This run uses the ASAP7 PDK with modified .lib files. The gates' delay, capacitance and power values were changed, so the results differ from those of the original ASAP7. The other PDK files (.lef, .gds, wire RC) are unchanged.

### config.mk
export PLATFORM = asap7
export DESIGN_NAME = adc_read_sequencer_flat
export DESIGN_NICKNAME = d
export VERILOG_FILES = /design/src/rtl/sp_pkg.sv /design/src/rtl/adc_read_sequencer_if.sv /design/src/rtl/adc_read_sequencer_accum.sv /design/src/rtl/adc_read_sequencer.sv /design/src/flat_wrapper.sv
export SDC_FILE = /design/constraint.sdc
export NUM_CORES = 1
export LEC_CHECK = 0
export BC_NLDM_LIB_FILES = /design/modified/asap7sc7p5t_AO_RVT_FF_nldm_211120.lib /design/modified/asap7sc7p5t_INVBUF_RVT_FF_nldm_220122.lib /design/modified/asap7sc7p5t_OA_RVT_FF_nldm_211120.lib /design/modified/asap7sc7p5t_SIMPLE_RVT_FF_nldm_211120.lib /design/modified/asap7sc7p5t_SEQ_RVT_FF_nldm_220123.lib
export BUFFER_PORTS_ARGS = -buffer_cell BUFx2_ASAP7_75t_R
export CAP_MARGIN = 20
export CELL_PAD_IN_SITES_DETAIL_PLACEMENT = 0
export CELL_PAD_IN_SITES_GLOBAL_PLACEMENT = 1
export CORE_UTILIZATION = 43
export CORNER = BC
export CTS_BUF_LIST = BUFx4_ASAP7_75t_R BUFx8_ASAP7_75t_R
export DETAILED_ROUTE_END_ITERATION = 16
export GPL_ROUTABILITY_DRIVEN = 0
export GPL_TIMING_DRIVEN = 0
export PLACE_DENSITY = 0.83
export SLEW_MARGIN = 20
export SYNTH_ARGS = -nofsm -noshare
export SYNTH_HDL_FRONTEND = slang
export SYNTH_HIERARCHICAL = 1
export SYNTH_MINIMUM_KEEP_SIZE = 0
export SYNTH_SLANG_ARGS = --single-unit
### constraint.sdc
# times in ps, capacitances in fF
create_clock -name CLK -period 400 [get_ports CLK]
set_clock_uncertainty 5 [all_clocks]
set_input_delay 120 -clock CLK [delete_from_list [all_inputs] [get_ports CLK]]
set_output_delay 120 -clock CLK [all_outputs]
set_load 2 [all_outputs]
### src/rtl/sp_pkg.sv
// Shared constants for the ADC read sequencer: state encoding, sample width
// and the position of the 12-bit result within the XADC DO word.
package sp_pkg;

  localparam int ADC_W   = 12;
  localparam int ADC_MSB = 15;
  localparam int ADC_LSB = 4;

  localparam logic [2:0] ST_IDLE  = 3'd0;
  localparam logic [2:0] ST_ISSUE = 3'd1;
  localparam logic [2:0] ST_WAIT  = 3'd2;
  localparam logic [2:0] ST_ACCUM = 3'd3;
  localparam logic [2:0] ST_EMIT  = 3'd4;

  typedef enum logic [2:0] {
    S_IDLE  = ST_IDLE,
    S_ISSUE = ST_ISSUE,
    S_WAIT  = ST_WAIT,
    S_ACCUM = ST_ACCUM,
    S_EMIT  = ST_EMIT
  } state_t;

endpackage

### src/rtl/adc_read_sequencer_if.sv
// XADC DRP-side signals: conversion strobe, read handshake and result word.
// The sequencer is the DRP master; the XADC instance is the slave.
interface adc_read_sequencer_if;
  import sp_pkg::*;

  logic             EOC;
  logic             DRDY;
  logic [ADC_MSB:0] DO;
  logic             DEN;
  logic [6:0]       DADDR;

  modport master (input EOC, input DRDY, input DO, output DEN, output DADDR);
  modport slave  (output EOC, output DRDY, output DO, input DEN, input DADDR);

endinterface

### src/rtl/adc_read_sequencer_accum.sv
// Averaging datapath: accumulates settled samples and emits the truncated
// mean with a one-cycle valid strobe; last flags that the next add completes a set.
module adc_read_sequencer_accum
  import sp_pkg::*;
#(
  parameter int AVG_LOG2 = 2
) (
  input  logic             clk,
  input  logic             srst,
  input  logic             clr,
  input  logic             add,
  input  logic             emit,
  input  logic [ADC_W-1:0] din,
  output logic             last,
  output logic [ADC_W-1:0] sample,
  output logic             sample_vld
);

  localparam int ACC_W = ADC_W + AVG_LOG2;
  localparam int CNT_W = AVG_LOG2 + 1;
  localparam logic [CNT_W-1:0] CNT_LAST = CNT_W'((1 << AVG_LOG2) - 1);

  logic [ACC_W-1:0] acc_reg;
  logic [CNT_W-1:0] cnt_reg;
  logic [ADC_W-1:0] sample_reg;
  logic             vld_reg;

  assign last       = (cnt_reg == CNT_LAST);
  assign sample     = sample_reg;
  assign sample_vld = vld_reg;

  always_ff @(posedge clk) begin
    if (srst) begin
      acc_reg    <= '0;
      cnt_reg    <= '0;
      sample_reg <= '0;
      vld_reg    <= 1'b0;
    end else begin
      vld_reg <= 1'b0;
      if (emit) begin
        sample_reg <= ADC_W'(acc_reg >> AVG_LOG2);
        vld_reg    <= 1'b1;
        acc_reg    <= '0;
        cnt_reg    <= '0;
      end else if (clr) begin
        acc_reg <= '0;
        cnt_reg <= '0;
      end else if (add) begin
        acc_reg <= acc_reg + ACC_W'(din);
        cnt_reg <= cnt_reg + CNT_W'(1);
      end
    end
  end

endmodule

### src/rtl/adc_read_sequencer.sv
// Reads the XADC aux result over DRP after each EOC, drops unsettled samples
// around servo steps and averages the rest. ADC_PEAK_HOLD_EN adds a peak tracker.
module adc_read_sequencer
  import sp_pkg::*;
#(
  parameter logic [6:0] DRP_ADDR       = 7'h10,
  parameter int         AVG_LOG2       = 2,
  parameter int         SETTLE_DISCARD = 3,
  parameter int         DRDY_TIMEOUT   = 64
) (
  input  logic                        CLK,
  input  logic                        RST,
  adc_read_sequencer_if.master        drp,
  input  logic                        HOLD,
  output logic [ADC_W-1:0]            SAMPLE,
  output logic                        SAMPLE_VLD,
  output logic                        BUSY,
  output logic                        ERR
`ifdef ADC_PEAK_HOLD_EN
  ,
  output logic [ADC_W-1:0]            PEAK,
  input  logic                        PEAK_CLR
`endif
);

  localparam int TO_W = $clog2(DRDY_TIMEOUT);
  localparam logic [TO_W-1:0] TO_INIT   = TO_W'(DRDY_TIMEOUT - 1);
  localparam logic [3:0]      DISC_INIT = 4'(SETTLE_DISCARD);

  state_t           state_reg, state_next;
  logic [TO_W-1:0]  to_reg, to_next;
  logic [3:0]       disc_reg, disc_next;
  logic             err_reg, err_next;
  logic [ADC_W-1:0] data_reg, data_next;
  logic             acc_clr, acc_add, acc_emit, acc_last;

  always_ff @(posedge CLK) begin
    if (RST) begin
      state_reg <= S_IDLE;
      to_reg    <= '0;
      disc_reg  <= DISC_INIT;
      err_reg   <= 1'b0;
      data_reg  <= '0;
    end else begin
      state_reg <= state_next;
      to_reg    <= to_next;
      disc_reg  <= disc_next;
      err_reg   <= err_next;
      data_reg  <= data_next;
    end
  end

  always_comb begin
    state_next = state_reg;
    to_next    = to_reg;
    disc_next  = disc_reg;
    err_next   = err_reg;
    data_next  = data_reg;
    acc_clr    = 1'b0;
    acc_add    = 1'b0;
    acc_emit   = 1'b0;
    unique case (state_reg)
      S_IDLE: if (drp.EOC) state_next = S_ISSUE;
      S_ISSUE: begin
        to_next    = TO_INIT;
        state_next = S_WAIT;
      end
      S_WAIT: begin
        if (drp.DRDY) begin
          data_next  = drp.DO[ADC_MSB:ADC_LSB];
          state_next = S_ACCUM;
        end else if (to_reg == '0) begin
          // Abandon the set: a partial average across a lost read would skew the mean.
          err_next   = 1'b1;
          acc_clr    = 1'b1;
          state_next = S_IDLE;
        end else begin
          to_next = to_reg - TO_W'(1);
        end
      end
      S_ACCUM: begin
        state_next = S_IDLE;
        if (HOLD) begin
          disc_next = DISC_INIT;
          acc_clr   = 1'b1;
        end else if (disc_reg != 4'd0) begin
          disc_next = disc_reg - 4'd1;
        end else begin
          acc_add = 1'b1;
          if (acc_last) state_next = S_EMIT;
        end
      end
      S_EMIT: begin
        acc_emit   = 1'b1;
        state_next = S_IDLE;
      end
      default: state_next = S_IDLE;
    endcase
  end

  assign drp.DEN   = (state_reg == S_ISSUE);
  assign drp.DADDR = DRP_ADDR;
  assign BUSY      = (state_reg != S_IDLE);
  assign ERR       = err_reg;

  adc_read_sequencer_accum #(
    .AVG_LOG2 (AVG_LOG2)
  ) u_accum (
    .clk        (CLK),
    .srst       (RST),
    .clr        (acc_clr),
    .add        (acc_add),
    .emit       (acc_emit),
    .din        (data_reg),
    .last       (acc_last),
    .sample     (SAMPLE),
    .sample_vld (SAMPLE_VLD)
  );

`ifdef ADC_PEAK_HOLD_EN
  logic [ADC_W-1:0] peak_reg;

  // Tracks the registered SAMPLE, so a clear during the strobe restarts from that sample.
  always_ff @(posedge CLK) begin
    if (RST) begin
      peak_reg <= '0;
    end else if (PEAK_CLR) begin
      peak_reg <= SAMPLE_VLD ? SAMPLE : '0;
    end else if (SAMPLE_VLD && (SAMPLE > peak_reg)) begin
      peak_reg <= SAMPLE;
    end
  end

  assign PEAK = peak_reg;
`endif

endmodule
### src/flat_wrapper.sv
// flat-port wrapper written by rule: the top's interface ports become plain ports
module adc_read_sequencer_flat import sp_pkg::*;
#(
  parameter logic [6:0] DRP_ADDR       = 7'h10,
  parameter int         AVG_LOG2       = 2,
  parameter int         SETTLE_DISCARD = 3,
  parameter int         DRDY_TIMEOUT   = 64
)
  (CLK, RST, HOLD, SAMPLE, SAMPLE_VLD, BUSY, ERR, drp_EOC, drp_DRDY, drp_DO, drp_DEN, drp_DADDR);
  adc_read_sequencer_if drp_i ();
  input  logic CLK;
  input  logic RST;
  input  logic HOLD;
  output logic [ADC_W-1:0] SAMPLE;
  output logic SAMPLE_VLD;
  output logic BUSY;
  output logic ERR;
  input wire logic [$bits(drp_i.EOC)-1:0] drp_EOC;
  input wire logic [$bits(drp_i.DRDY)-1:0] drp_DRDY;
  input wire logic [$bits(drp_i.DO)-1:0] drp_DO;
  output wire logic [$bits(drp_i.DEN)-1:0] drp_DEN;
  output wire logic [$bits(drp_i.DADDR)-1:0] drp_DADDR;
  assign drp_i.EOC = drp_EOC;
  assign drp_i.DRDY = drp_DRDY;
  assign drp_i.DO = drp_DO;
  assign drp_DEN = drp_i.DEN;
  assign drp_DADDR = drp_i.DADDR;
  adc_read_sequencer #(.DRP_ADDR(DRP_ADDR), .AVG_LOG2(AVG_LOG2), .SETTLE_DISCARD(SETTLE_DISCARD), .DRDY_TIMEOUT(DRDY_TIMEOUT)) u_core (.CLK(CLK), .RST(RST), .drp(drp_i), .HOLD(HOLD), .SAMPLE(SAMPLE), .SAMPLE_VLD(SAMPLE_VLD), .BUSY(BUSY), .ERR(ERR));
endmodule
### asap7_excerpts/config.mk
# From asap7/config.mk (excerpt)
# A value set with ?= is a default, which the design's own settings replace.
export DONT_USE_CELLS          = *x1p*_ASAP7* *xp*_ASAP7*
export DONT_USE_CELLS          += SDF* ICG*
export IO_PLACER_H             ?= M4
export IO_PLACER_V             ?= M5
export MIN_ROUTING_LAYER       ?= M2
export MIN_CLK_ROUTING_LAYER   ?= M4
export MAX_ROUTING_LAYER       ?= M7
### asap7_excerpts/tech.lef
# From asap7/lef/asap7_tech_1x_201209.lef (excerpt)
LAYER M1
  TYPE ROUTING ;
  DIRECTION VERTICAL ;
  PITCH 0.036 ;
  WIDTH 0.018 ;
END M1
LAYER M2
  TYPE ROUTING ;
  DIRECTION HORIZONTAL ;
  WIDTH 0.018 ;
  PITCH 0.045 0.036 ;
END M2
LAYER M3
  TYPE ROUTING ;
  DIRECTION VERTICAL ;
  PITCH 0.036 ;
  WIDTH 0.018 ;
END M3
LAYER M4
  TYPE ROUTING ;
  DIRECTION HORIZONTAL ;
  PITCH 0.048 ;
  WIDTH 0.024 ;
END M4
LAYER M5
  TYPE ROUTING ;
  DIRECTION VERTICAL ;
  PITCH 0.048 ;
  WIDTH 0.024 ;
END M5
LAYER M6
  TYPE ROUTING ;
  DIRECTION HORIZONTAL ;
  PITCH 0.064 ;
  WIDTH 0.032 ;
END M6
LAYER M7
  TYPE ROUTING ;
  DIRECTION VERTICAL ;
  PITCH 0.064 ;
  WIDTH 0.032 ;
  TYPE ROUTING ;
  DIRECTION VERTICAL ;
END M7
# From asap7/lef/asap7sc7p5t_28_R_1x_220121a.lef (excerpt)
SITE asap7sc7p5t
  CLASS CORE ;
  SIZE 0.054 BY 0.270 ;
END asap7sc7p5t
### asap7_excerpts/setRC.tcl
# From asap7/setRC.tcl (excerpt)
# kohm/um and fF/um, for estimates until the routed wires are extracted.
set_layer_rc -layer M2 -resistance 4.62311E-02 -capacitance 1.84542E-01
set_layer_rc -layer M3 -resistance 3.63251E-02 -capacitance 1.53955E-01
set_layer_rc -layer M4 -resistance 2.03083E-02 -capacitance 1.89434E-01
set_layer_rc -layer M5 -resistance 1.93005E-02 -capacitance 1.71593E-01
set_layer_rc -layer M6 -resistance 1.18619E-02 -capacitance 1.76146E-01
set_layer_rc -layer M7 -resistance 1.25311E-02 -capacitance 1.47030E-01
set_wire_rc -signal -resistance 3.23151E-02 -capacitance 1.73323E-01
set_wire_rc -clock -resistance 5.13971E-02 -capacitance 1.44549E-01
### asap7_excerpts/modified/cells.lib
/* modified .lib: these are not the original PDK's values */
/* An excerpt, not the whole library; the values are the modified ones that the flow read. It holds,
   for a selection of cell families, the type with the most instances after synthesis of the first
   run. Some cells of the worst setup path after synthesis of the first run are included. Some of
   that path's arcs have their delay table, with only the index points near the path's slews and
   loads. Further tables are examples, with their first few index points only. All files have the
   units and conditions of the first. Everything else is left out. */
/* /design/modified/asap7sc7p5t_AO_RVT_FF_nldm_211120.lib (modified) */
library (asap7sc7p5t_AO_RVT_FF_nldm_211120) {
  delay_model : table_lookup;
  capacitive_load_unit (1,ff);
  leakage_power_unit : "1pW";
  time_unit : "1ps";
  voltage_unit : "1V";
  nom_voltage : 0.77;
  lu_table_template (delay_template_7x7_x1) {
    variable_1 : input_net_transition;
    variable_2 : total_output_net_capacitance;
  }
  cell (AO21x1_ASAP7_75t_R) {
    area : 0.08748;
    leakage_power () {
      value : 88.5763;
    }
    pin (Y) {
      direction : output;
      function : "(A1 * A2) + (B)";
      max_capacitance : 46.08;
      timing () {
        related_pin : "A1";
        timing_sense : positive_unate;
        timing_type : combinational;
        cell_rise (delay_template_7x7_x1) {
          index_1 ("5, 10, 20");
          index_2 ("0.72, 1.44");
          values ( \
            "14.1513, 16.7619", \
            "15.159, 17.7738", \
            "16.8273, 19.49" \
          );
        }
      }
    }
    pin (A1) {
      direction : input;
      capacitance : 0.607608;
    }
    pin (A2) {
      direction : input;
      capacitance : 0.62149;
    }
    pin (B) {
      direction : input;
      capacitance : 0.621774;
    }
  }
}
/* /design/modified/asap7sc7p5t_INVBUF_RVT_FF_nldm_220122.lib (modified) */
library (asap7sc7p5t_INVBUF_RVT_FF_nldm_211120) {
  lu_table_template (delay_template_7x7_x1) {
    variable_1 : input_net_transition;
    variable_2 : total_output_net_capacitance;
  }
  power_lut_template (power_template_7x7_x1) {
    variable_1 : input_transition_time;
    variable_2 : total_output_net_capacitance;
  }
  cell (BUFx2_ASAP7_75t_R) {
    area : 0.0729;
    leakage_power () {
      value : 85.239;
    }
    pin (Y) {
      direction : output;
      function : "A";
      max_capacitance : 92.16;
      timing () {
        related_pin : "A";
        timing_sense : positive_unate;
        timing_type : combinational;
        cell_rise (delay_template_7x7_x1) {
          index_1 ("10, 20, 40");
          index_2 ("5.76, 11.52");
          values ( \
            "35.3353, 48.525", \
            "39.9388, 53.1265", \
            "46.3942, 59.7077" \
          );
        }
      }
    }
    pin (A) {
      direction : input;
      capacitance : 0.513567;
    }
  }
  cell (BUFx6f_ASAP7_75t_R) {
    area : 0.1458;
    pin (Y) {
      direction : output;
      function : "A";
      max_capacitance : 184.32;
      timing () {
        related_pin : "A";
        timing_sense : positive_unate;
        timing_type : combinational;
        cell_fall (delay_template_7x7_x1) {
          index_1 ("5, 10");
          index_2 ("5.76, 11.52, 23.04");
          values ( \
            "22.5981, 27.2573, 35.5225", \
            "25.473, 30.1665, 38.4151" \
          );
        }
      }
    }
    pin (A) {
      direction : input;
      capacitance : 1.18651;
    }
  }
  cell (INVx1_ASAP7_75t_R) {
    area : 0.04374;
    leakage_power () {
      value : 36.8563;
    }
    pin (Y) {
      direction : output;
      function : "!A";
      max_capacitance : 46.08;
      internal_power () {
        related_pin : "A";
        rise_power (power_template_7x7_x1) {
          index_1 ("5, 10");
          index_2 ("0.72, 1.44, 2.88");
          values ( \
            "0.101474, 0.104509, 0.106999", \
            "0.0977022, 0.0995287, 0.101377" \
          );
        }
      }
    }
    pin (A) {
      direction : input;
      capacitance : 0.772599;
    }
  }
  cell (INVx3_ASAP7_75t_R) {
    area : 0.0729;
    pin (Y) {
      direction : output;
      function : "!A";
      max_capacitance : 92.16;
      timing () {
        related_pin : "A";
        timing_sense : negative_unate;
        timing_type : combinational;
        cell_rise (delay_template_7x7_x1) {
          index_1 ("10, 20");
          index_2 ("1.44, 2.88, 5.76");
          values ( \
            "9.94289, 13.039, 17.916", \
            "13.001, 17.0473, 23.4448" \
          );
        }
      }
    }
    pin (A) {
      direction : input;
      capacitance : 2.21418;
    }
  }
}
/* /design/modified/asap7sc7p5t_OA_RVT_FF_nldm_211120.lib (modified) */
library (asap7sc7p5t_OA_RVT_FF_nldm_211120) {
  lu_table_template (delay_template_7x7_x1) {
    variable_1 : input_net_transition;
    variable_2 : total_output_net_capacitance;
  }
  power_lut_template (power_template_7x7_x1) {
    variable_1 : input_transition_time;
    variable_2 : total_output_net_capacitance;
  }
  cell (OA211x2_ASAP7_75t_R) {
    area : 0.11664;
    leakage_power () {
      value : 101.08;
    }
    pin (Y) {
      direction : output;
      function : "(A1 * B * C) + (A2 * B * C)";
      max_capacitance : 92.16;
      internal_power () {
        related_pin : "C";
        when : "(!A1 * A2 * B)";
        rise_power (power_template_7x7_x1) {
          index_1 ("5, 10, 20");
          index_2 ("1.44, 2.88, 5.76");
          values ( \
            "0.183822, 0.188627, 0.196024", \
            "0.182117, 0.18676, 0.19422", \
            "0.180001, 0.183924, 0.186211" \
          );
        }
      }
    }
    pin (A1) {
      direction : input;
      capacitance : 0.487049;
    }
    pin (A2) {
      direction : input;
      capacitance : 0.513377;
    }
    pin (B) {
      direction : input;
      capacitance : 0.393315;
    }
    pin (C) {
      direction : input;
      capacitance : 0.402535;
    }
  }
  cell (OA21x2_ASAP7_75t_R) {
    area : 0.10206;
    pin (Y) {
      direction : output;
      function : "(A1 * B) + (A2 * B)";
      max_capacitance : 92.16;
      timing () {
        related_pin : "A2";
        timing_sense : positive_unate;
        timing_type : combinational;
        cell_rise (delay_template_7x7_x1) {
          index_1 ("10, 20");
          index_2 ("1.44, 2.88, 5.76");
          values ( \
            "24.8889, 28.6974, 35.2465", \
            "28.9782, 32.7768, 39.3289" \
          );
        }
      }
    }
    pin (A1) {
      direction : input;
      capacitance : 0.556521;
    }
    pin (A2) {
      direction : input;
      capacitance : 0.583641;
    }
    pin (B) {
      direction : input;
      capacitance : 0.572689;
    }
  }
}
/* /design/modified/asap7sc7p5t_SIMPLE_RVT_FF_nldm_211120.lib (modified) */
library (asap7sc7p5t_SIMPLE_RVT_FF_nldm_250407) {
  lu_table_template (delay_template_7x7) {
    variable_1 : input_net_transition;
    variable_2 : total_output_net_capacitance;
  }
  cell (AND2x4_ASAP7_75t_R) {
    area : 0.1458;
    pin (Y) {
      direction : output;
      function : "(A * B)";
      max_capacitance : 184.32;
      timing () {
        related_pin : "B";
        timing_sense : positive_unate;
        timing_type : combinational;
        cell_rise (delay_template_7x7) {
          index_1 ("20, 40");
          index_2 ("2.88, 5.76");
          values ( \
            "33.2755, 37.888", \
            "39.4415, 44.1184" \
          );
        }
      }
    }
    pin (A) {
      direction : input;
      capacitance : 0.992895;
    }
    pin (B) {
      direction : input;
      capacitance : 0.956824;
    }
  }
  cell (AND3x1_ASAP7_75t_R) {
    area : 0.08748;
    cell_leakage_power : 59.9685;
    leakage_power () {
      value : 59.9685;
    }
    pin (Y) {
      direction : output;
      function : "(A * B * C)";
      max_capacitance : 46.08;
      timing () {
        related_pin : "A";
        timing_sense : positive_unate;
        timing_type : combinational;
        cell_rise (delay_template_7x7) {
          index_1 ("20, 40, 80, 160");
          index_2 ("0.72, 1.44, 2.88");
          values ( \
            "36.5177, 41.3111, 49.512", \
            "42.798, 47.6394, 56.0517", \
            "51.6935, 56.5848, 64.9084", \
            "64.1477, 69.3411, 77.8305" \
          );
        }
      }
    }
    pin (A) {
      direction : input;
      capacitance : 0.574923;
    }
    pin (B) {
      direction : input;
      capacitance : 0.538953;
    }
    pin (C) {
      direction : input;
      capacitance : 0.567967;
    }
  }
  cell (MAJx2_ASAP7_75t_R) {
    area : 0.13122;
    cell_leakage_power : 199.898;
    leakage_power () {
      value : 199.898;
    }
    pin (Y) {
      direction : output;
      function : "(A * B) + (A * C) + (B * C)";
      max_capacitance : 92.16;
      timing () {
        related_pin : "A";
        timing_sense : positive_unate;
        timing_type : combinational;
        cell_rise (delay_template_7x7) {
          index_1 ("5, 10, 20");
          index_2 ("1.44, 2.88, 5.76");
          values ( \
            "22.6068, 26.1044, 32.0877", \
            "24.5716, 28.0638, 34.0326", \
            "28.4583, 31.9401, 37.8949" \
          );
        }
      }
    }
    pin (A) {
      direction : input;
      capacitance : 0.528071;
    }
    pin (B) {
      direction : input;
      capacitance : 1.00056;
    }
    pin (C) {
      direction : input;
      capacitance : 0.861648;
    }
  }
  cell (NAND2x1_ASAP7_75t_R) {
    area : 0.08748;
    cell_leakage_power : 110.264;
    leakage_power () {
      value : 110.264;
    }
    pin (Y) {
      direction : output;
      function : "(!A) + (!B)";
      max_capacitance : 46.08;
      timing () {
        related_pin : "A";
        timing_sense : negative_unate;
        timing_type : combinational;
        cell_rise (delay_template_7x7) {
          index_1 ("5, 10");
          index_2 ("0.72, 1.44, 2.88");
          values ( \
            "9.92632, 12.4892, 17.4711", \
            "12.0243, 14.6025, 19.6183" \
          );
        }
      }
    }
    pin (A) {
      direction : input;
      capacitance : 1.00345;
    }
    pin (B) {
      direction : input;
      capacitance : 1.00491;
    }
  }
  cell (NOR2x1_ASAP7_75t_R) {
    area : 0.08748;
    cell_leakage_power : 50.4602;
    leakage_power () {
      value : 50.4602;
    }
    pin (Y) {
      direction : output;
      function : "(!A * !B)";
      max_capacitance : 46.08;
      timing () {
        related_pin : "A";
        timing_sense : negative_unate;
        timing_type : combinational;
        cell_rise (delay_template_7x7) {
          index_1 ("5, 10, 20");
          index_2 ("0.72, 1.44, 2.88");
          values ( \
            "7.61952, 9.74092, 13.8901", \
            "8.98815, 11.1773, 15.3472", \
            "10.7514, 13.3614, 17.9949" \
          );
        }
      }
    }
    pin (A) {
      direction : input;
      capacitance : 1.07855;
    }
    pin (B) {
      direction : input;
      capacitance : 1.09315;
    }
  }
  cell (OR3x1_ASAP7_75t_R) {
    area : 0.08748;
    cell_leakage_power : 87.368;
    leakage_power () {
      value : 87.368;
    }
    pin (Y) {
      direction : output;
      function : "(A) + (B) + (C)";
      max_capacitance : 46.08;
      timing () {
        related_pin : "A";
        timing_sense : positive_unate;
        timing_type : combinational;
        cell_rise (delay_template_7x7) {
          index_1 ("5, 10, 20");
          index_2 ("0.72, 1.44, 2.88");
          values ( \
            "10.5847, 12.7901, 16.9237", \
            "12.0757, 14.2839, 18.4256", \
            "14.1124, 16.3524, 20.5508" \
          );
        }
      }
    }
    pin (A) {
      direction : input;
      capacitance : 0.575252;
    }
    pin (B) {
      direction : input;
      capacitance : 0.539605;
    }
    pin (C) {
      direction : input;
      capacitance : 0.568716;
    }
  }
  cell (TIEHIx1_ASAP7_75t_R) {
    area : 0.04374;
    cell_leakage_power : 1.22808;
    leakage_power () {
      value : 1.22808;
    }
    pin (H) {
      direction : output;
      function : "1";
    }
  }
  cell (XNOR2x2_ASAP7_75t_R) {
    area : 0.16038;
    cell_leakage_power : 216.111;
    leakage_power () {
      value : 216.111;
    }
    pin (Y) {
      direction : output;
      function : "(A * B) + (!A * !B)";
      max_capacitance : 92.16;
      timing () {
        related_pin : "A";
        timing_sense : non_unate;
        timing_type : combinational;
        cell_rise (delay_template_7x7) {
          index_1 ("5, 10, 20");
          index_2 ("1.44, 2.88");
          values ( \
            "31.3103, 34.7341", \
            "33.055, 36.4869", \
            "36.1085, 39.536" \
          );
        }
      }
    }
    pin (A) {
      direction : input;
      capacitance : 1.0606;
    }
    pin (B) {
      direction : input;
      capacitance : 0.994053;
    }
  }
}
/* /design/modified/asap7sc7p5t_SEQ_RVT_FF_nldm_220123.lib (modified) */
library (asap7sc7p5t_SEQ_RVT_FF_nldm_220123) {
  lu_table_template (delay_template_7x7) {
    variable_1 : input_net_transition;
    variable_2 : total_output_net_capacitance;
  }
  power_lut_template (passive_power_template_7x1) {
    variable_1 : input_transition_time;
  }
  cell (DFFHQNx1_ASAP7_75t_R) {
    area : 0.2916;
    leakage_power () {
      value : 180.838;
    }
    pin (QN) {
      direction : output;
      function : "IQN";
      max_capacitance : 46.08;
      timing () {
        related_pin : "CLK";
        timing_sense : non_unate;
        timing_type : rising_edge;
        cell_rise (delay_template_7x7) {
          index_1 ("5, 10, 20");
          index_2 ("0.72, 1.44, 2.88");
          values ( \
            "56.3707, 61.934, 71.0299", \
            "58.9974, 64.4942, 73.6006", \
            "63.2791, 68.8457, 77.9401" \
          );
        }
      }
    }
    pin (CLK) {
      direction : input;
      capacitance : 0.579431;
      internal_power () {
        when : "(!D * !QN)";
        fall_power (passive_power_template_7x1) {
          index_1 ("5, 10, 20");
          values ( \
            "0.437963, 0.434428, 0.431281" \
          );
        }
      }
    }
    pin (D) {
      direction : input;
      capacitance : 0.689698;
    }
    ff (IQN,IQNN) {
      clocked_on : "CLK";
      next_state : "!D";
    }
  }
}
Results with the modified .lib:
# Cells and area after synthesis of the first run, for the excerpt's cell types
[synth_cell_usage]
columns = ["cell", "count", "area_um2"]
rows = [
  ["INVx1", 62, 2.712],
  ["DFFHQNx1", 56, 16.330],
  ["OA211x2", 34, 3.966],
  ["NAND2x1", 28, 2.449],
  ["BUFx2", 22, 1.604],
  ["AND3x1", 21, 1.837],
  ["OR3x1", 19, 1.662],
  ["AO21x1", 14, 1.225],
  ["XNOR2x2", 12, 1.925],
  ["OA21x2", 10, 1.021],
  ["BUFx6f", 5, 0.729],
  ["MAJx2", 5, 0.656],
  ["NOR2x1", 5, 0.437],
  ["AND2x4", 3, 0.437],
  ["INVx3", 3, 0.219],
  ["TIEHIx1", 1, 0.044],
  ["types not in the excerpt (34)", 116, 13.880],
  ["total", 416, 51.132],
]

# Slew, load and delay along the worst setup path after synthesis of the first run
# No wires, ideal clock.
[synth_path_start]
path_kind = "in2reg"
input_arrival_ps = 120.0
[synth_path_arcs]
columns = ["cell", "pins", "edges", "input_slew_ps", "fanout", "output_load_fF", "arc_delay_ps", "out_arrival_ps"]
rows = [
  ["BUFx6f", "A to Y", "fall to fall", 0.0, 7, 6.55, 20.4, 140.4],
  ["INVx3", "A to Y", "fall to rise", 15.2, 2, 1.36, 11.3, 151.7],
  ["AND5x2", "E to Y", "rise to rise", 12.8, 4, 2.98, 60.1, 211.8],
  ["AND2x4", "B to Y", "rise to rise", 31.9, 5, 2.90, 37.0, 248.8],
  ["BUFx2", "A to Y", "rise to rise", 16.5, 10, 6.43, 39.9, 288.6],
  ["BUFx2", "A to Y", "rise to rise", 37.5, 10, 8.12, 51.0, 339.7],
  ["AND3x1", "A to Y", "rise to rise", 46.6, 1, 0.58, 43.4, 383.0],
  ["OA21x2", "A2 to Y", "rise to rise", 17.2, 1, 0.69, 25.8, 408.8],
]
[synth_capture]
arrival_ps = 408.8
required_ps = 369.5
slack_ps = -39.4

Results with the modified .lib:
==> results of run 1 <==
-- worst register-to-register path, stage by stage, from the launching register on --
cell and delay [ps]:
DFFHQNx1 68, BUFx3 35, BUFx3 32, AND4x1 30, BUFx6f 28, AO32x1 34, NOR3x1 17, BUFx6f 32
AND4x1 47, OA21x2 30, AO21x1 14, OR3x1 13
-- logic make-up (layout without fill, tap and decap cells) --
kind of cell	count (synthesis)	count (layout)	synth area share, %
XOR/XNOR	20	20	6.42
buffers and inverters	101	153	11.8
other	2	7	0.171
adder cells (fa/ha/maj)	6	6	1.68
flip-flops	56	56	31.9
AND/OR/NAND/NOR	136	136	25.3
AO/OA/AOI/OAI	95	95	22.7
-- metrics by stage --
step                      instance area [µm²]  setup slack (ps)  utilization, %  hold WS (ps)  cells
after floorplan                          51.6             -3.05               -          62.4    421
after global placement                   56.2             -53.2            48.0          66.6    532
after detailed placement                 56.2             -55.5            48.0          66.2    532
after CTS                                57.7             -2.44            49.2          44.2    544
after global routing                     58.6             -11.9            50.0          40.9    553
final                                    58.6             -2.04            50.0          46.1    553
-- layout make-up --
cell class	count	area, µm²	area share (%)
Buffer	32	3.27	5.57
Clock buffer	6	0.685	1.17
Clock inverter	2	0.233	0.398
Inverter	68	3.15	5.38
Multi-Input combinational cell	257	28.8	49.1
Sequential cell	56	16.3	27.9
Tap cell	80	2.33	3.98
Tie cell	7	0.306	0.523
Timing Repair Buffer	45	3.51	6.00
-- report_power, final --
part | switching, mW | leakage (nW) | total, mW | internal [mW]
logic | 0.0523 | 35.0 | 0.0984 | 0.0460
clock network | 0.0818 | 0.743 | 0.127 | 0.0447
registers | 0.00756 | 10.9 | 0.143 | 0.135
-- routing by layer --
metal	wire (µm)	share of wire [%]
M7	0	0
M6	0	0
M5	21	2.3
M4	58	6.4
M3	458	51
M2	366	40
-- worst max path at each step --
stage | startpoint | endpoint
after floorplan | HOLD | u_core/u_accum/acc_reg[12]
after global placement | drp_DRDY | u_core/u_accum/acc_reg[1]
after detailed placement | drp_DRDY | u_core/u_accum/acc_reg[1]
after CTS | u_core/state_reg[0] | drp_DEN
after global routing | u_core/state_reg[0] | BUSY
final | u_core/state_reg[0] | BUSY
-- cell usage after synthesis (all sizes together) --
library cell  number  area (µm²)
AO31               2       0.467
OR3               21        1.87
OR4                3       0.321
NOR3               3       0.481
INV               68        3.11
AOI21              8       0.933
AND4              12        1.24
OA22               1       0.146
AO21              15        1.33
AO221              3       0.437
AND3              22        1.94
OAI21              5       0.583
AND5               2       0.408
AOI221             2       0.408
AND2              21        2.01
TIEHI              1      0.0437
XOR2               4       0.656
BUF               33        2.92
NAND3              2       0.321
DFFHQN            56        16.3
OAI22              1       0.146
OA211             34        3.97
NAND2             28        2.45
AOI211             5       0.875
FA                 1       0.204
NOR2               5       0.437
AO32               3       0.350
OA221              1       0.233
XNOR2             16        2.62
OA21              10        1.02
AO22               4       0.525
OA222              1       0.175
MAJ                5       0.656
OR2               17        1.49
TIELO              1      0.0437
-- repair_timing --
action	CTS	global route
setup endpoints to repair	6	8
setup buffers	5	9
pin swaps	1	1
gates cloned	0	0
resized for setup	8	4
hold endpoints to repair	0	0
==> impl_metrics.csv, run 1 <==
group,metric,value,unit
cts,htreeDepth,2,
critical_path,rrSetupSlack,4,ps
run,maxCapViolations,0,
timing,slew_viol_final,0,
critical_path,arrival,277,ps
critical_path,r2r_cells,11,
worst_hold_path,hp-start,"HOLD",
timing,hold_viol_final,0,
critical_path,critPathLaunchType,"flip-flop",
synthesis,syn-mean-instance-area,0.123,µm²
critical_path,reg2reg_to,"u_core/u_accum/acc_reg[10]",
critical_path,cpMaxStageDelayCell,"DFFHQNx1",
cts,cts_root_buffer,"BUFx4",
drt,vias,3526,
timing,fmaxAchievable,2.49,GHz
critical_path,cp_cell_sequence,"BUFx3 -> AND3x1 -> INVx2 -> BUFx3",
cts,cts-hold-fix-buffers,0,
drt,drtPass1Iterations,4,
cts,max-clock-path-buffers,2,
cts,clock-sinks,56,
floorplan,die_h,12.9,µm
layout,num_antenna_cells,0,
run_status,violations,"negative setup slack",
global_route,use_m2,14.9,%
power,vdd_drop_max,4640,µV
critical_path,crit_cells,4,
place,dp_hpwl,704,µm
cts,cts_buffers,5,
layout,fillers,631,
timing,slew_headroom,73.1,%
critical_path,cpPeakStageDelay,70,ps
layout,syn_to_final_growth,14.6,%
synthesis,yosysSeqAreaShare,31.9,%
layout,mostFrequentLayoutCells,"INVx1, DFFHQNx1, BUFx2, OA211x2, NAND2x1",
floorplan,ios,44,
synthesis,ys_warn_count,34,
timing,min_period,402,ps
global_route,overflow,0,
run_status,outcome,"finished, violations left",
timing,post-route-period-util,101,%
drt,drc,0,
floorplan,core.rowCount,40,
global_route,m3_usage,14.2,%
power,power_leakage,46.6,nW
global_route,use_m4,2.31,%
critical_path,cp_max_fo,6,
timing,rsz0062_at_grt,"yes",
critical_path,r2r_start,"u_core/state_reg[0]",
layout,largest_reg_flops,14,
layout,fin_nets,494,
critical_path,end_kind,"primary output",
timing,setup_tns,-2.04,ps
critical_path,cpLargestDelayFamily,"buffers and inverters",
floorplan,die_x,12.9,µm
global_route,grt_pass1_wl,1.47,mm
drt,antenna_left,0,
worst_hold_path,hp-class,"input port to flip-flop",
synthesis,synth_cell_types,50,
power,power_density,6280,mW/mm²
cts,path_clk_slew,45,ps
floorplan,dieArea,167,µm²
floorplan,core_area,117,µm²
critical_path,critPathRequiredTime,275,ps
place,io_buffers,31,
critical_path,critPathKind,"flip-flop to primary output",
drt,postRouteWirelength,905,µm
synthesis,syn_area,51.1,µm²
global_route,grt_max_degree,19,
critical_path,crit_top_cell,"BUFx3",
worst_hold_path,hold_path_end,"u_core/disc_reg[2]",
global_route,busiest_layer,"M2",
critical_path,cp.buffers_inverters,3,
drt,drt_iter0_drc,76,
worst_hold_path,hold_depth,3,
layout,drive_gt1_share,44.2,%
timing,worst_pin_slew,86.2,ps
synthesis,ys_ff_latch,56,
global_route,grt_util_all_layers,6.85,%
timing,finalSetupViolCount,1,
drt,wl_per_cell,1.64,µm
power,total_power,0.368,mW
floorplan,start_util,43.6,%
synthesis,synth_cells,416,
timing,finalWorstSetupSlack,-2.04,ps
cts,clock_latency,84,ps
global_route,grt_pass1_vias,3263,
drt,vias_per_cell,6.38,
cts,cts_tree,"done",
layout,layout_commonest_cell,"INVx1",
(Power assumes the default switching activity.)
==> run 2: changes to the inputs <==
--- a/config.mk
+++ b/config.mk
@@ -23,3 +23,4 @@
 export SYNTH_HIERARCHICAL = 1
 export SYNTH_MINIMUM_KEEP_SIZE = 0
 export SYNTH_SLANG_ARGS = --single-unit
+export TNS_END_PERCENT = 20
Results with the modified .lib:
==> impl_metrics.csv, run 2 (synthesis results as in run 1) <==
group,metric,value,unit
cts,cts_buffers,5,
cts,cts_tree,"done",
critical_path,cpMaxStageDelayCell,"DFFHQNx1",
layout,finalInstanceArea,58.2,µm²
drt,vias,3530,
drt,wl_per_cell,1.65,µm
worst_hold_path,hp-start,"HOLD",
drt,postRouteWirelength,901,µm
global_route,grt_util_all_layers,6.61,%
critical_path,critPathKind,"flip-flop to primary output",
place,io_buffers,31,
timing,finalWorstSetupSlack,6.26,ps
cts,path_clk_slew,38,ps
place,place_inst,532,
cts,htreeDepth,2,
critical_path,rrSetupSlack,15,ps
floorplan,dieArea,167,µm²
run,maxCapViolations,0,
critical_path,cp-startpoint,"u_core/state_reg[2]",
layout,instances_no_fill,546,
drt,vias_per_cell,6.47,
timing,worst_pin_slew,83.5,ps
cts,cts_root_buffer,"BUFx4",
floorplan,ios,44,
cts,max-clock-path-buffers,2,
power,power_leakage,46.2,nW
run_status,outcome,"finished, final reports clean",
layout,layout_commonest_cell,"INVx1",
power,power_density,6240,mW/mm²
drt,drt_iter0_drc,118,
timing,fmaxAchievable,2.54,GHz
worst_hold_path,hold_path_end,"u_core/disc_reg[2]",
cts,cts-hold-fix-buffers,0,
critical_path,r2r_cells,11,
timing,slew_headroom,73.9,%
worst_hold_path,hold_depth,3,
global_route,grt_pass1_vias,3314,
place,dp_hpwl,702,µm
power,vdd_drop_max,3590,µV
critical_path,critPathLaunchType,"flip-flop",
critical_path,cpPeakStageDelay,73,ps
critical_path,r2r_start,"u_core/state_reg[1]",
drt,antenna_left,0,
global_route,grt_pass1_wl,1.44,mm
floorplan,core.rowCount,40,
critical_path,critPathRequiredTime,275,ps
critical_path,end_kind,"primary output",
floorplan,start_util,43.6,%
place,placed_cell_area,56.1,µm²
timing,finalSetupViolCount,0,
cts,clock_latency,79,ps
place,pre_cts_slack,-58.5,ps
global_route,grt_max_degree,16,
floorplan,die_x,12.9,µm
cts,clock-sinks,56,
timing,timing.hold.ws,55.3,ps
drt,drtPass1Iterations,3,
critical_path,cp_max_fo,8,
floorplan,die_h,12.9,µm
floorplan,core_area,117,µm²
critical_path,arrival,269,ps
layout,syn_to_final_growth,13.8,%
timing,hold_viol_final,0,
layout,num_antenna_cells,0,
layout,fin_nets,487,
layout,drive_gt1_share,43.8,%
global_route,overflow,0,
layout,mostFrequentLayoutCells,"INVx1, DFFHQNx1, BUFx2, OA211x2, NAND2x1",
layout,largest_reg_flops,14,
timing,slew_viol_final,0,
critical_path,reg2reg_to,"u_core/u_accum/acc_reg[10]",
timing,min_period,394,ps
power,total_power,0.363,mW
worst_hold_path,hp-class,"input port to flip-flop",
critical_path,cp_cell_sequence,"BUFx6f -> AND3x4 -> INVx2 -> BUFx3",
timing,post-route-period-util,98.4,%
drt,drc,0,
[run 2: cell count changes in the layout (fill, tap and decap cells not counted), sizes merged]
| cell | change |
|---|---|
| BUF | -5 |
| INV | -2 |
[run 2: cell type report]
cell class,instances,area [µm²]
tie,7,0.306
multi-input combinational,257,29.0
clock buffer,8,0.889
fill,591,59.0
timing repair buffer,38,2.95
buffer,32,3.24
tap,80,2.33
inverter,68,3.13
sequential,56,16.3
[run 2: worst max-delay path by stage]
| stage | to | slack [ps] | cells after the start |
|---|---|---|---|
| global route | BUSY | -5 | 4 |
| detailed placement | u_core/u_accum/acc_reg[1] | -58 | 9 |
| finish | BUSY | 6 | 4 |
| CTS | drp_DEN | -5 | 4 |
| floorplan | u_core/u_accum/acc_reg[12] | -7 | 9 |
| global placement | u_core/u_accum/acc_reg[1] | -56 | 9 |
[run 2: routing by layer]
metal / track usage (%) / up-vias / wire (µm)
M7: 0 / - / 0
M6: 0 / 0 / 0
M5: 1.57 / 0 / 18
M4: 2.31 / 21 / 73
M3: 13.5 / 153 / 439
M2: 14.9 / 1876 / 370
M1: - / 1480 / -
[run 2: power breakdown]
group | switching [mW] | total, mW | internal [mW] | leakage (nW)
sequential | 0.00730 | 0.143 | 0.135 | 10.9
clock | 0.0693 | 0.122 | 0.0524 | 0.671
combinational | 0.0525 | 0.0990 | 0.0465 | 34.6
total | 0.129 | 0.363 | 0.234 | 46.2
[run 2: timing repair]
action | 4_1_cts | 5_1_grt
resized for setup | 7 | 12
cloned | 0 | 1
setup buffers | 0 | 6
endpoints found under the setup margin | 6 | 14
pin swaps | 1 | 4
[run 2: metrics by stage]
stage	util [%]	setup TNS, ps
after floorplan	-	-33.0
after global placement	47.8	-547
after detailed placement	47.8	-573
after CTS	48.7	-5.28
after global routing	49.6	-4.86
final	49.6	0
[run 2: worst max-delay path: cells and delay by family (launching register included)]
family,cells,cell delay (ps)
flip-flops,1,73
AND/OR/NAND/NOR,1,43
buffers and inverters,3,73
==> run 3: changes to the inputs <==
--- a/config.mk
+++ b/config.mk
@@ -8,15 +8,13 @@
 export BC_NLDM_LIB_FILES = /design/modified/asap7sc7p5t_AO_RVT_FF_nldm_211120.lib /design/modified/asap7sc7p5t_INVBUF_RVT_FF_nldm_220122.lib /design/modified/asap7sc7p5t_OA_RVT_FF_nldm_211120.lib /design/modified/asap7sc7p5t_SIMPLE_RVT_FF_nldm_211120.lib /design/modified/asap7sc7p5t_SEQ_RVT_FF_nldm_220123.lib
 export BUFFER_PORTS_ARGS = -buffer_cell BUFx2_ASAP7_75t_R
 export CAP_MARGIN = 20
-export CELL_PAD_IN_SITES_DETAIL_PLACEMENT = 0
-export CELL_PAD_IN_SITES_GLOBAL_PLACEMENT = 1
-export CORE_UTILIZATION = 43
+export CORE_UTILIZATION = 50
 export CORNER = BC
 export CTS_BUF_LIST = BUFx4_ASAP7_75t_R BUFx8_ASAP7_75t_R
 export DETAILED_ROUTE_END_ITERATION = 16
 export GPL_ROUTABILITY_DRIVEN = 0
 export GPL_TIMING_DRIVEN = 0
-export PLACE_DENSITY = 0.83
+export PLACE_DENSITY = 0.77
 export SLEW_MARGIN = 20
 export SYNTH_ARGS = -nofsm -noshare
 export SYNTH_HDL_FRONTEND = slang
==> constraint.sdc (replaced) <==
# times in ps, capacitances in fF
create_clock -name CLK -period 330 [get_ports CLK]
set_clock_uncertainty 5 [all_clocks]
set_input_delay 99 -clock CLK [delete_from_list [all_inputs] [get_ports CLK]]
set_output_delay 99 -clock CLK [all_outputs]
set_load 2 [all_outputs]
Results with the modified .lib:
==> impl_metrics.csv, run 3 (synthesis results as in run 1) <==
group,metric,value,unit
floorplan,start_util,51.0,%
layout,drive_gt1_share,47.1,%
layout,syn_to_final_growth,19.5,%
run_status,outcome,"finished, violations left",
floorplan,ios,44,
critical_path,cp.buffers_inverters,2,
drt,drtPass1Iterations,4,
critical_path,cpLargestDelayFamily,"adder cells",
timing,slew_viol_final,0,
run_status,violations,"negative setup slack",
floorplan,core.rowCount,37,
cts,cts_root_buffer,"BUFx4",
drt,m2Wirelength,362,µm
critical_path,critPathLaunchType,"flip-flop",
floorplan,core_area,100,µm²
drt,top_layer,"M5",
drt,vias_per_cell,6.68,
place,pre_cts_slack,-107,ps
global_route,grt_pass1_vias,3515,
layout,fin_nets,503,
critical_path,cpMaxStageDelayCell,"DFFHQNx1",
timing,slew_headroom,74.6,%
timing,finalWorstSetupSlack,-54.2,ps
critical_path,critPathRequiredTime,387,ps
drt,drt_iter0_drc,108,
timing,worst_pin_slew,81.2,ps
critical_path,cp_cell_sequence,"INVx1 -> AND2x2 -> FAx1 -> INVx1 -> MAJx2 -> MAJx2 -> AO22x2 -> XNOR2x1 -> OAI21x1 -> AND3x1",
power,p_clk_share,31.8,%
power,power_switching,0.170,mW
drt,postRouteWirelength,926,µm
floorplan,dieArea,147,µm²
cts,cts_tree,"done",
timing,rsz0062_at_grt,"yes",
power,power_leakage,50.6,nW
floorplan,die_x,12.1,µm
critical_path,cpPeakStageDelay,80,ps
critical_path,end_kind,"flip-flop",
cts,clock-sinks,56,
drt,wl_per_cell,1.67,µm
layout,fillers,533,
place,place_inst,526,
cts,clock_latency,81,ps
layout,layout_commonest_cell,"INVx1",
layout,num_antenna_cells,0,
layout,final_util,60.9,%
global_route,overflow,0,
drt,antenna_left,0,
cts,path_clk_slew,42,ps
timing,min_period,384,ps
global_route,grt_util_all_layers,7.59,%
critical_path,critPathKind,"flip-flop to flip-flop",
critical_path,cp_max_fo,3,
cts,htreeDepth,2,
timing,setup_tns,-553,ps
global_route,grt_max_degree,18,
cts,cts_buffers,5,
timing,hold_viol_final,0,
timing,post-route-period-util,116,%
run,maxCapViolations,0,
power,power.internal,0.273,mW
critical_path,arrival,441,ps
cts,max-clock-path-buffers,2,
power,vdd_drop_max,3490,µV
place,io_buffers,31,
layout,mostFrequentLayoutCells,"INVx1, DFFHQNx1, BUFx2, OA211x2, NAND2x1",
power,power_density,7250,mW/mm²
drt,wl_m3,476,µm
global_route,grt_pass1_wl,1.51,mm
power,swShare,38.3,%
timing,finalSetupViolCount,17,
drt,vias,3715,
layout,instances_no_fill,556,
floorplan,die_h,12.1,µm
drt,wl_m4,72,µm
layout,largest_reg_flops,14,
power,comb_power_share,29.1,%
place,dp_hpwl,681,µm
worst_hold_path,hp-class,"input port to flip-flop",
timing,fmaxAchievable,2.60,GHz
timing,timing.hold.ws,29.5,ps
power,pwr-share-seq,39.1,%
drt,drc,0,
[run 3: changes by cell type in the layout (fill, tap and decap cells not counted), sizes merged]
cell,change
BUF,+14
INV,+2
[run 3: power groups by stage]
stage / sequential [mW] / combinational (mW) / clock (mW)
2_1_floorplan: 0.178 / 0.0963 / 0
3_3_place_gp: 0.178 / 0.110 / 0
3_5_place_dp: 0.179 / 0.111 / 0
4_1_cts: 0.173 / 0.123 / 0.143
5_1_grt: 0.174 / 0.135 / 0.149
6_report: 0.173 / 0.129 / 0.141
[run 3: final timing paths]
check | startpoint | end | slack, ps | depth (start not counted)
worst max-delay path | u_core/u_accum/acc_reg[0] | u_core/u_accum/acc_reg[6] | -54 | 10
worst min-delay path | HOLD | u_core/disc_reg[2] | 29 | 3
worst max register to register | u_core/u_accum/acc_reg[0] | u_core/u_accum/acc_reg[6] | -54 | 10
worst min register to register | u_core/to_reg[5] | u_core/to_reg[5] | 71 | 1
[run 3: layout make-up]
class / instances / area, µm² / share of cell area [%]
inverters: 68 / 3.30 / 5.39
clock buffers: 6 / 0.612 / 1.00
flip-flops and latches: 56 / 16.4 / 26.8
tie cells: 7 / 0.306 / 0.501
repair buffers: 55 / 4.80 / 7.85
clock inverters: 2 / 0.190 / 0.310
multi-input cells: 257 / 29.6 / 48.4
plain buffers: 31 / 3.85 / 6.30
well taps: 74 / 2.16 / 3.53
[run 3: worst min-delay path, stage by stage]
cell and delay [ps]:
BUFx12f 17, OR4x2 14, AOI21x1 7
[run 3: metrics by stage]
step	area [µm²]	power, mW
floorplan	51.8	0.274
global placement	56.2	0.289
detailed placement	56.2	0.290
CTS	59.3	0.439
global route	61.1	0.458
finish	61.1	0.443
[run 3: per-layer routing]
layer | track usage [%] | vias up
M3 | 16.0 | 174
M7 | 0 | -
M2 | 17.0 | 2012
M4 | 2.24 | 20
M1 | - | 1509
M5 | 1.45 | 0
M6 | 0 | 0
[run 3: repair_timing]
item / 4_1_cts / 5_1_grt
setup buffers: 13 / 10
pin swaps: 17 / 17
hold buffers: 0 / 0
resized for setup: 32 / 25
endpoints found under the setup margin: 29 / 32
gates cloned: 0 / 1
hold endpoints to repair: 0 / 0
